<file path="config.mk">
export PLATFORM = ihp-sg13g2
export DESIGN_NAME = tlcd_scheduler
export DESIGN_NICKNAME = d
export VERILOG_FILES = /design/src/rtl/tlcd_pkg.sv /design/src/rtl/tlcd_rr_arb.sv /design/src/rtl/tlcd_scheduler.sv
export SDC_FILE = /design/constraint.sdc
export NUM_CORES = 1
export LEC_CHECK = 0
export BUFFER_PORTS_ARGS = -buffer_cell sg13g2_buf_2
export CAP_MARGIN = 20
export CORE_AREA = 20 20 425 428
export DETAILED_ROUTE_END_ITERATION = 10
export DIE_AREA = 0 0 445 448
export PLACE_DENSITY = 0.49
export SYNTH_ARGS = -nofsm -noshare
export SYNTH_HDL_FRONTEND = slang
export SYNTH_HIERARCHICAL = 1
export SYNTH_SLANG_ARGS = --single-unit
</file>
<file path="constraint.sdc">
create_clock -name CLK -period 2.43 [get_ports CLK]
set_input_delay 0.486 -clock CLK [delete_from_list [all_inputs] [get_ports CLK]]
set_output_delay 0.486 -clock CLK [all_outputs]
set_load 0.02 [all_outputs]
</file>
<file path="src/rtl/tlcd_pkg.sv">
// Shared definitions for the text-LCD blocks: line geometry, the blank line
// pattern and the scheduler state encoding.
package tlcd_pkg;

  localparam int NUM_REQ_MAX = 4;
  localparam int IDX_W       = 2;
  localparam int CNT_W       = 17;
  localparam int LINE_CHARS  = 16;
  localparam int LINE_BITS   = LINE_CHARS * 8;

  localparam logic [LINE_BITS-1:0] SPACE_LINE = {LINE_CHARS{8'h20}};

  typedef enum logic [2:0] {
    ST_IDLE  = 3'd0,
    ST_PULSE = 3'd1,
    ST_WAIT  = 3'd2,
    ST_ACK   = 3'd3,
    ST_GAP   = 3'd4
  } state_e;

endpackage

</file>
<file path="src/rtl/tlcd_rr_arb.sv">
// Combinational round-robin picker: the requester right after last_grant has
// the highest priority, last_grant itself has the lowest.
module tlcd_rr_arb
  import tlcd_pkg::*;
(
  input  logic [NUM_REQ_MAX-1:0] req,
  input  logic [IDX_W-1:0]       last_grant,
  output logic                   valid,
  output logic [IDX_W-1:0]       winner
);

  logic [IDX_W-1:0] cand;

  // Walk from the lowest priority offset up so the nearest requester wins.
  always_comb begin
    valid  = |req;
    winner = last_grant;
    cand   = last_grant;
    for (int k = NUM_REQ_MAX; k >= 1; k--) begin
      cand = last_grant + IDX_W'(k);
      if (req[cand]) begin
        winner = cand;
      end
    end
  end

endmodule

</file>
<file path="src/rtl/tlcd_scheduler.sv">
// Time-shares one tlcd_controller between four requesters: grant, latch the
// two text lines, pulse ENABLE, wait out the fixed update window, then ACK.
module tlcd_scheduler
  import tlcd_pkg::*;
#(
  parameter int NUM_REQ       = 4,
  parameter int ENABLE_HIGH   = 4,
  parameter int UPDATE_CYCLES = 65000
) (
  input  logic                           CLK,
  input  logic                           RESETN,
  input  logic [NUM_REQ-1:0]             REQ,
  input  logic [NUM_REQ*LINE_BITS-1:0]   TEXT_UPPER_IN,
  input  logic [NUM_REQ*LINE_BITS-1:0]   TEXT_LOWER_IN,
  output logic [NUM_REQ-1:0]             ACK,
  output logic                           BUSY,
  output logic [IDX_W-1:0]               GRANT_IDX,
  output logic                           TLCD_ENABLE,
  output logic [LINE_BITS-1:0]           TEXT_STRING_UPPER,
  output logic [LINE_BITS-1:0]           TEXT_STRING_LOWER
);

  localparam logic [CNT_W-1:0] PULSE_LAST = CNT_W'(ENABLE_HIGH - 1);
  localparam logic [CNT_W-1:0] WAIT_LAST  = CNT_W'(UPDATE_CYCLES - 1);

  state_e                 state_q, state_d;
  logic [CNT_W-1:0]       cnt_q, cnt_d;
  logic [IDX_W-1:0]       last_grant_q, last_grant_d;
  logic [IDX_W-1:0]       grant_idx_q, grant_idx_d;
  logic                   enable_q, enable_d;
  logic [NUM_REQ-1:0]     ack_q, ack_d;
  logic                   busy_q, busy_d;
  logic [LINE_BITS-1:0]   upper_q, upper_d;
  logic [LINE_BITS-1:0]   lower_q, lower_d;

  logic                   arb_valid;
  logic [IDX_W-1:0]       arb_winner;

  tlcd_rr_arb u_arb (
    .req        (REQ),
    .last_grant (last_grant_q),
    .valid      (arb_valid),
    .winner     (arb_winner)
  );

  always_ff @(posedge CLK) begin
    if (RESETN) begin
      state_q      <= ST_IDLE;
      cnt_q        <= '0;
      last_grant_q <= IDX_W'(NUM_REQ - 1);
      grant_idx_q  <= '0;
      enable_q     <= 1'b0;
      ack_q        <= '0;
      busy_q       <= 1'b0;
      upper_q      <= SPACE_LINE;
      lower_q      <= SPACE_LINE;
    end else begin
      state_q      <= state_d;
      cnt_q        <= cnt_d;
      last_grant_q <= last_grant_d;
      grant_idx_q  <= grant_idx_d;
      enable_q     <= enable_d;
      ack_q        <= ack_d;
      busy_q       <= busy_d;
      upper_q      <= upper_d;
      lower_q      <= lower_d;
    end
  end

  always_comb begin
    state_d = state_q;
    case (state_q)
      ST_IDLE:  if (arb_valid) state_d = ST_PULSE;
      ST_PULSE: if (cnt_q == PULSE_LAST) state_d = ST_WAIT;
      ST_WAIT:  if (cnt_q == WAIT_LAST) state_d = ST_ACK;
      ST_ACK:   state_d = ST_GAP;
      ST_GAP:   state_d = ST_IDLE;
      default:  state_d = ST_IDLE;
    endcase
  end

  always_comb begin
    cnt_d        = cnt_q;
    last_grant_d = last_grant_q;
    grant_idx_d  = grant_idx_q;
    enable_d     = enable_q;
    ack_d        = '0;
    upper_d      = upper_q;
    lower_d      = lower_q;
    busy_d       = (state_d != ST_IDLE);
    case (state_q)
      ST_IDLE: begin
        if (arb_valid) begin
          upper_d     = TEXT_UPPER_IN[int'(arb_winner)*LINE_BITS +: LINE_BITS];
          lower_d     = TEXT_LOWER_IN[int'(arb_winner)*LINE_BITS +: LINE_BITS];
          grant_idx_d = arb_winner;
          enable_d    = 1'b1;
          cnt_d       = '0;
        end
      end
      ST_PULSE: begin
        if (cnt_q == PULSE_LAST) begin
          enable_d = 1'b0;
          cnt_d    = '0;
        end else begin
          cnt_d = cnt_q + 1'b1;
        end
      end
      ST_WAIT: begin
        if (cnt_q == WAIT_LAST) begin
          ack_d[grant_idx_q] = 1'b1;
        end else begin
          cnt_d = cnt_q + 1'b1;
        end
      end
      ST_ACK: begin
        last_grant_d = grant_idx_q;
      end
      default: ;
    endcase
  end

  assign ACK               = ack_q;
  assign BUSY              = busy_q;
  assign GRANT_IDX         = grant_idx_q;
  assign TLCD_ENABLE       = enable_q;
  assign TEXT_STRING_UPPER = upper_q;
  assign TEXT_STRING_LOWER = lower_q;

endmodule

</file>
==> results of run 1 <==
-- per-layer routing --
metal	track usage	wire length, µm	up-vias
Metal4	0.006153	4461	16
Metal5	0.0003240	231	-
Metal3	0.1682	75730	358
Metal2	0.2269	79890	9158
Metal1	-	-	9591
-- state kept, by name, summed over array words and instances, names as in the netlist --
register / flops
ACK: 4
TEXT_STRING_LOWER: 128
TLCD_ENABLE: 1
cnt_q: 17
last_grant_q: 2
GRANT_IDX: 2
state_q: 3
BUSY: 1
TEXT_STRING_UPPER: 128
-- worst paths after layout --
check,end,start,slack [ns],cells after the start
hold / removal,TEXT_STRING_UPPER[49],TEXT_STRING_UPPER[49],0.29,2
hold reg to reg,TEXT_STRING_UPPER[49],TEXT_STRING_UPPER[49],0.29,2
setup reg to reg,TEXT_STRING_UPPER[39],last_grant_q[0],0.73,9
setup / recovery,TEXT_STRING_UPPER[127],REQ[3],0.70,9
-- metrics by stage --
step                cells  cell area (µm²)  hold slack [ns]  setup WS, ns
floorplan            1918            35000           0.2972        0.7485
global placement     3302            47310           0.2832        0.3624
detailed placement   3302            47310           0.2906        0.3315
CTS                  3352            49540           0.2981        0.6783
global route         3354            49550           0.3090        0.5397
finish               3354            49550           0.2941        0.6984
-- worst reg2reg max path: cells and delay by family (launching register included) --
kind,cells,stage delay (ns)
buf+inv,3,0.51
compound gates,3,0.38
simple gates,2,0.25
flops,1,0.24
mux,1,0.19
-- kinds of logic (layout without fill, tap and decap cells) --
group           after synthesis  count (layout)
xor+xnor                     11              11
mux                         256             256
simple gates                641             641
compound gates              251             251
buf+inv                     187            1621
flops                       286             286
other cells                   1             288
-- cell usage in the layout, fill, tap and decap left out, drive strengths merged, types with 6 or more instances in the layout --
master	instances
a21oi	236
buf	1610
dfrbpq	286
inv	11
mux4	256
nand2	526
nand3	45
nand4	6
nor2	19
nor4	9
o21ai	10
or3	6
tiehi	286
xnor2	8
-- final cells by class --
| cell class | count | share of cell area |
|---|---|---|
| sequential | 286 | 0.2828 |
| clock buffer | 49 | 0.04486 |
| inverter | 10 | 0.001098 |
| tie | 286 | 0.04189 |
| timing repair buffer | 1561 | 0.2831 |
| antenna | 2 | 0.0002197 |
| clock inverter | 1 | 0.0001465 |
| multi-input combinational | 1159 | 0.3459 |
-- report_power, final --
part	switching [mW]	internal [mW]
combinational	1.62	1.58
clock	1.61	2.94
sequential	0.160	6.86
total	3.39	11.4
==> metrics, run 1 <==
status=finished clean; drt drc=0; Final period util=0.7126; Slew @ Worst Pin=0.3218 ns; Worst EP required=2.58 ns; Syn. warnings=4; number of fill cells=11010; Fmax=0.5775 GHz; H-Tree Depth=3; Post-Syn Area=32930 µm²; synthesis-to-finish area growth=50.49%; Die W=445 µm; clock buffer depth=3; post-synthesis mux area share=0.2962; post-synth cell types=34; final setup vio count=0; Max Slew Vio Count=0; CTS Buf Count=45; largest area contributor in the synthesized netlist=dfrbpq_1; largest family of logic cells by synthesized area=multiplexers; Post-Syn Instances=1633; CTS Root Cell=buf_16; top-count cell post-synth=nand2_1; Die Area=199400 µm²; Initial Util=0.2012; power density over the cells=298.2 nW/µm²; n_taps=0; Clock transition at path regs=0.03 ns; final total power=14.77 mW; Seq. cell area=14010 µm²; Core Area=163700 µm²; Final ANT Viol Nets=0; crit start category=primary input; fraction of layout cells with a size suffix above 1=0.4197; RSZ-0062 raised after global routing=no; leak pwr=7417 nW; relative slew slack=0.8717; Setup CP Type=primary input to register; GR Util All Layers=0.09909; commonest cells in the synthesized netlist=nand2_1 (526), dfrbpq_1 (286), mux4_1 (256); DR WL/cell=47.80 µm; crit-path max FO=8; pin count of the biggest net entering global routing=9; Seq/Total Area, Yosys=0.4255; critical-path cell list=buf_2 > or4_1 > inv_1 > or4_1 > buf_4 > buf_8 > buf_1 > nand2_1 > a21oi_1; nets=4379; share of the synthesized area in the top cell type=0.4255; CP most frequent cell=or4_1; Routability Congestion=0.6805; I/O pins=1294; Peak VDD IR=0.01249 V; number of global-route vias before repair=20690; Crit-path slowest cell=or4_1; post-CTS setup buffer count=0; hold_buf cts=0; Synth Flop Type=dfrbpq_1; cell family with most CP delay=buffers and inverters; height of the die=448 µm; initial DRC count=986; detailed placement HPWL=143300 µm; worst skew pair latency=0.29 ns; Final TNS setup=0 ns; crit path time final=1.732 ns; dominant cells by area after synthesis=dfrbpq_1 (43%), mux4_1 (30%), nand2_1 (12%); clock sinks=286; HP Class=register to register; grt ovf=0; CTS tree=done; Compound-Gate Fraction of Synth Area=0.06965; Yosys reg bits=286; first-pass GRT wire length=207900 µm; initial antenna violation count=9; Buffers & Inverters on Critical Path=5; xor and xnor area share after synthesis=0.004849; Total Routed Length=160300 µm; Hold Fails Final Rpt=0; cts repair resizes=0; area of the multi-input gates=17140 µm²; worst path arrival time=1.88 ns; total number of vias=19120; port bufs=1293; vias per std cell=5.702; Pre-antenna DRT Iters=5; Std-Cell Rows=107; max-fanout violation count=0; post-synthesis simple-gate area fraction=0.1498; clk_skew=0.01156 ns; Max Cap Viol=0; Synth Area per Inst=20.16 µm²; crit end category=register; final core utilization=0.3028; crit-path max cell delay=0.24 ns
(Power assumes the default switching activity.)
==> run 2: changes to the inputs <==
--- a/config.mk
+++ b/config.mk
@@ -5,12 +5,13 @@
 export SDC_FILE = /design/constraint.sdc
 export NUM_CORES = 1
 export LEC_CHECK = 0
+export ABC_AREA = 1
 export BUFFER_PORTS_ARGS = -buffer_cell sg13g2_buf_2
 export CAP_MARGIN = 20
 export CORE_AREA = 20 20 425 428
 export DETAILED_ROUTE_END_ITERATION = 10
 export DIE_AREA = 0 0 445 448
-export PLACE_DENSITY = 0.49
+export PLACE_DENSITY = 0.53
 export SYNTH_ARGS = -nofsm -noshare
 export SYNTH_HDL_FRONTEND = slang
 export SYNTH_HIERARCHICAL = 1
==> constraint.sdc (replaced) <==
create_clock -name CLK -period 1.47 [get_ports CLK]
set_input_delay 0.294 -clock CLK [delete_from_list [all_inputs] [get_ports CLK]]
set_output_delay 0.294 -clock CLK [all_outputs]
set_load 0.02 [all_outputs]
==> run 2 against run 1 <==
The run now ends with negative setup slack unresolved. Clock skew decreased by 0.0060 ns. Global-route usage increased by 0.51 points. Final area increased by 24%. Combinational power increased by 130%. Setup slack got worse by 0.98 ns. Sequential share of layout area decreased by 5.5 points. Flip-flop and latch count unchanged. Clock power increased by 64%. Synthesized area increased by 8.6%. Register-to-register slack got worse by 1.0 ns. Non-clock buffer count increased by 353. Critical path depth increased by 9. Critical path type is now register to register. Largest power group unchanged.
==> metrics, run 2 <==
Seq/Total Area, Yosys=0.3918; Fmax=0.5703 GHz; commonest cells in the synthesized netlist=a21oi_1 (542), o21ai_1 (339), inv_1 (319); Final ANT Viol Nets=0; clock buffer depth=3; crit path time final=1.753 ns; Total Routed Length=170200 µm; n_taps=0; dominant cells by area after synthesis=dfrbpq_1 (39%), a21oi_1 (14%), mux2_1 (11%); Post-Syn Instances=2592; I/O pins=1294; Syn. warnings=4; grt ovf=0; R2R Path Start=last_grant_q[0]; GR Util All Layers=0.1042; Max Cap Viol=0; crit end category=register; largest area contributor in the synthesized netlist=dfrbpq_1; total number of vias=25550; leak pwr=6884 nW; status=finished, violations left; pin count of the biggest net entering global routing=9; Std-Cell Rows=107; vias per std cell=5.559; Slew @ Worst Pin=0.2618 ns; drt drc=0; clk_skew=0.005519 ns; max-fanout violation count=0; routed wl Metal4=4780 µm; Seq. cell area=14010 µm²; initial antenna violation count=0; clock sinks=286; Routability Congestion=0.6366; RSZ-0062 raised after global routing=yes; Pre-antenna DRT Iters=5; Setup CP Type=register to register; crit-path max cell delay=0.20 ns; CTS Buf Count=45; pre-CTS WS=-0.8119 ns; H-Tree Depth=3; crit start category=register; initial DRC count=1345; commonest non-fill, non-tap cell in the layout=buf_2; worst setup path start=last_grant_q[0]; detailed placement HPWL=148100 µm; Synth Area per Inst=13.80 µm²; area of the multi-input gates=18510 µm²; Hold Fails Final Rpt=0; synthesis-to-finish area growth=72.29%; failing checks=negative setup slack; Cell Count, Final, Fillers Out=4597; top-count cell post-synth=a21oi_1; final setup vio count=257; Metal2 wire length=80070 µm; Crit-path slowest cell=dfrbpq_2; worst path arrival time=1.91 ns; relative slew slack=0.8956; ANT cells=0; CTS Root Cell=buf_16; Initial Util=0.2186; Synth Flop Type=dfrbpq_1; crit-path max FO=8; Die W=445 µm; CTS tree=done; Post-Syn Area=35770 µm²; number of global-route vias before repair=26540; Peak VDD IR=0.006592 V; Yosys reg bits=286; final total power=26.49 mW; worst skew pair latency=0.29 ns; critical-path cell list=buf_8 > inv_8 > nand2_2 > nand2_2 > nor2_2 > nor2_2 > nand2_2 > nand3_1 > nand2_2 > buf_8 > buf_16 > buf_16 > buf_16 > buf_16 > buf_8 > mux2_1 > a22oi_1 > a21oi_1; fraction of layout cells with a size suffix above 1=0.4070; PnR worst setup slack=-0.2834 ns; power density over the cells=429.9 nW/µm²; min-delay src=TEXT_LOWER_IN[357]; WL Metal3=85240 µm; nets=5624; HP Class=primary input to register; Worst EP required=1.63 ns; DP Cell Count=4471; DR WL/cell=37.03 µm; Die Area=199400 µm²; number of fill cells=10580; post-synth cell types=31; port bufs=1293; Core Area=163700 µm²; Max Slew Vio Count=0; first-pass GRT wire length=226200 µm; height of the die=448 µm; most frequent cells in the layout=buf_2 (1405), a21oi_1 (460), o21ai_1 (339), inv_1 (316), tiehi (286); share of the synthesized area in the top cell type=0.3918; Clock transition at path regs=0.03 ns; Final period util=1.193
==> run 2: cell types whose count changed in the layout (fill, tap and decap cells not counted), moves of 218 or more <==
cell	previous run	this run
nand2b_1	5	223
o21ai_1	10	339
nand2_1	526	47
mux4_1	256	0
inv_1	10	316
a21oi_1	236	460
==> run 2: report_power, final <==
part | internal (mW) | switching, mW | total, mW
clock network | 4.85 | 2.58 | 7.44
registers | 11.4 | 0.312 | 11.7
logic | 3.77 | 3.54 | 7.31
total | 20.1 | 6.43 | 26.5
==> run 2: metrics by stage <==
step,area [µm²],hold slack (ns),setup TNS [ns],utilization
detailed placement,53820,0.2894,-123.51,0.3288
global route,61630,0.1723,-82.51,0.3766
global placement,53730,0.2813,-109.88,0.3283
CTS,59220,0.1614,-52.47,0.3618
floorplan,38220,0.2744,-5.577,-
finish,61630,0.2700,-47.24,0.3766
==> run 2: cell type report <==
type                    instances  area share
flip-flops and latches        286      0.2274
inverters                     325     0.02926
tie cells                     286     0.03368
clock buffers                  49     0.03607
repair buffers               1914      0.3731
clock inverters                 1   0.0001178
multi-input cells            1736      0.3004
==> run 2: worst paths after layout <==
path	to	slack, ns	cells past startpoint
max	TEXT_STRING_UPPER[52]	-0.28	18
max reg2reg	TEXT_STRING_UPPER[52]	-0.28	18
min reg2reg	ACK[0]	0.29	1
min	TEXT_STRING_LOWER[101]	0.27	5
==> run 2: cell families (layout without fill, tap and decap cells) <==
logic type,after synthesis,in the layout,synth area share
compound gates,1097,1097,0.2892
xor+xnor,3,3,0.001218
buf+inv,569,2289,0.1043
flops,286,286,0.3918
mux,213,213,0.1081
other cells,1,286,0.0002029
simple gates,423,423,0.1052
==> run 2: repair_timing <==
item / 4_1_cts / 5_1_grt
hold endpoints to repair: 0 / 0
hold buffers: 0 / 0
endpoints found under the setup margin: 257 / 267
setup buffers: 55 / 41
resized for setup: 307 / 224
pin swaps: 165 / 218
==> run 2: critical path, delay by kind of cell (launching register included) <==
family	cells	cell delay, ns
buffers and inverters	8	0.61
AND/OR/NAND/NOR	7	0.41
AO/OA/AOI/OAI	2	0.23
flip-flops	1	0.20
multiplexers	1	0.15
==> run 2: per-layer routing <==
| metal | share of wire | global-route usage |
|---|---|---|
| Metal4 | 0.028 | 0.001056 |
| Metal3 | 0.50 | 0.1906 |
| Metal2 | 0.47 | 0.2272 |
| Metal5 | 0.00071 | 0.0002046 |
==> run 3: changes to the inputs <==
--- a/config.mk
+++ b/config.mk
@@ -5,13 +5,12 @@
 export SDC_FILE = /design/constraint.sdc
 export NUM_CORES = 1
 export LEC_CHECK = 0
-export ABC_AREA = 1
 export BUFFER_PORTS_ARGS = -buffer_cell sg13g2_buf_2
 export CAP_MARGIN = 20
-export CORE_AREA = 20 20 425 428
+export CORE_AREA = 20 20 426 429
 export DETAILED_ROUTE_END_ITERATION = 10
-export DIE_AREA = 0 0 445 448
-export PLACE_DENSITY = 0.53
+export DIE_AREA = 0 0 446 449
+export PLACE_DENSITY = 0.51
 export SYNTH_ARGS = -nofsm -noshare
 export SYNTH_HDL_FRONTEND = slang
 export SYNTH_HIERARCHICAL = 1
==> run 3 against run 2 <==
The run now ends clean. Flip-flop and latch count unchanged. Final area shrank 11%. Setup slack better by 0.31 ns. Clock power up 0.9%. Count of clock-buffer cells in the layout stayed put. Wire length decreased by 4.3%. First-iteration DRC count down 24%. Critical path depth shrank 8. Cell count shrank 25%. Via count shrank 24%. Largest cell class is now multi-input gates. Largest power group unchanged.
==> metrics, run 3 (synthesis gave the netlist of run 1 again) <==
status=finished clean; most frequent cells in the layout=buf_2 (1356), nand2_1 (375), tiehi (286), dfrbpq_1 (284), mux4_1 (256); power density over the cells=466.2 nW/µm²; Std-Cell Rows=107; drt drc=0; worst skew pair latency=0.29 ns; switching share of total power=0.2301; CTS Root Cell=buf_16; Slew @ Worst Pin=0.2858 ns; Worst EP required=1.62 ns; Worst R2R Setup Slack=0.03 ns; Final TNS setup=0 ns; RSZ-0062 raised after global routing=yes; CTS Buf Count=45; Total Routed Length=162900 µm; Peak VDD IR=0.02275 V; DP Cell Count=3367; Max Slew Vio Count=0; vias per std cell=5.669; Pre-antenna DRT Iters=4; total number of vias=19470; height of the die=449 µm; final setup vio count=0; combinational group share of total power=0.250; clk_skew=0.01247 ns; fraction of layout cells with a size suffix above 1=0.5349; Fmax=0.6941 GHz; detailed placement HPWL=144600 µm; relative slew slack=0.8860; worst hold margin=0.2939 ns; clock sinks=286; clock buffer depth=3; port bufs=1293; n_taps=0; worst setup path start=last_grant_q[1]; Net Switching=5.866 mW; share of total power in sequential cells=0.456; Final ANT Viol Nets=0; Design Area, Final=54680 µm²; I/O pins=1294; Hold Fails Final Rpt=0; Cell Count, Final, Fillers Out=3435; Die Area=200300 µm²; CTS tree=done; first-pass GRT wire length=209600 µm; Reg2Reg Capture Point=TEXT_STRING_UPPER[105]; H-Tree Depth=3; Setup CP Type=register to register; final total power=25.49 mW; Final period util=0.9801; worst path arrival time=1.59 ns; Cell Area, Placed=49660 µm²; crit path time final=1.441 ns; crit end category=register; initial antenna violation count=5; hold_buf cts=0; clock share of power=0.294; Initial Util=0.2007; Internal=19.62 mW; synthesis-to-finish area growth=66.05%; GR Util All Layers=0.09966; crit-path max FO=8; Max Cap Viol=0; commonest non-fill, non-tap cell in the layout=buf_2; Routability Congestion=0.6674; R2R Path Start=last_grant_q[1]; reg2reg path depth=10; Die W=446 µm; crit start category=register; Clock transition at path regs=0.03 ns; DR WL/cell=47.44 µm; HP Class=register to register; number of global-route vias before repair=21320; grt ovf=0; Core Area=164000 µm²; pin count of the biggest net entering global routing=9; CP endpoint=TEXT_STRING_UPPER[105]; leak pwr=7267 nW; nets=4461; max-fanout violation count=0; initial DRC count=1025
run 3: metal layers:
layer | up-vias | routed length [µm] | global-route usage
Metal4 | 12 | 4336 | 0.004721
Metal2 | 9324 | 80080 | 0.2242
Metal1 | 9760 | - | -
Metal3 | 378 | 78340 | 0.1736
Metal5 | - | 185 | 0.0003233
run 3: cell type report:
class                      instances  area, µm²
multi-input combinational       1159      18250
tie                              286       2076
inverter                          10      54.43
timing repair buffer            1643      18040
sequential                       286      14010
clock inverter                     1      7.258
fill                           10680     109400
antenna                            1      5.443
clock buffer                      49       2223
run 3: how the worst min path moves through the flow:
stage	cells past startpoint	slack [ns]	end	startpoint
6_report	2	0.29	TEXT_STRING_LOWER[33]	TEXT_STRING_LOWER[33]
5_1_grt	4	0.27	TEXT_STRING_UPPER[21]	TEXT_UPPER_IN[149]
4_1_cts	4	0.27	TEXT_STRING_UPPER[21]	TEXT_UPPER_IN[149]
2_1_floorplan	2	0.30	cnt_q[11]	cnt_q[11]
3_5_place_dp	2	0.29	TEXT_STRING_LOWER[12]	TEXT_STRING_LOWER[12]
3_3_place_gp	2	0.29	TEXT_STRING_LOWER[123]	TEXT_STRING_LOWER[123]
run 3: what timing repair did:
action	in CTS	in global routing
pin swaps	24	127
setup endpoints to repair	257	244
hold endpoints to repair	0	0
setup buffers	7	10
gates resized for setup	96	297
run 3: power groups by stage:
| stage | Clock [mW] | Sequential, mW | Combinational [mW] |
|---|---|---|---|
| final | 7.51 | 11.6 | 6.36 |
| after global routing | 7.92 | 11.7 | 6.74 |
| after CTS | 7.61 | 11.6 | 5.94 |
| after detailed placement | 0 | 11.7 | 5.76 |
| after global placement | 0 | 11.7 | 5.77 |
| after floorplan | 0 | 12.0 | 2.34 |
run 3: stage by stage:
step	utilization	setup WS (ns)
4_1_cts	0.3209	-0.05628
6_report	0.3333	0.02921
5_1_grt	0.3333	-0.1310
3_5_place_dp	0.3027	-0.4270
3_3_place_gp	0.3026	-0.4015
2_1_floorplan	-	-0.01948
run 3: critical path, stage by stage (launching register included):
cell and delay (ns):
dfrbpq_2 0.21, nand2b_1 0.08, a21o_1 0.10, nand3_1 0.09, buf_4 0.12, buf_16 0.09
buf_16 0.10, buf_16 0.08, mux4_1 0.27, nand2_2 0.08, a21oi_2 0.07
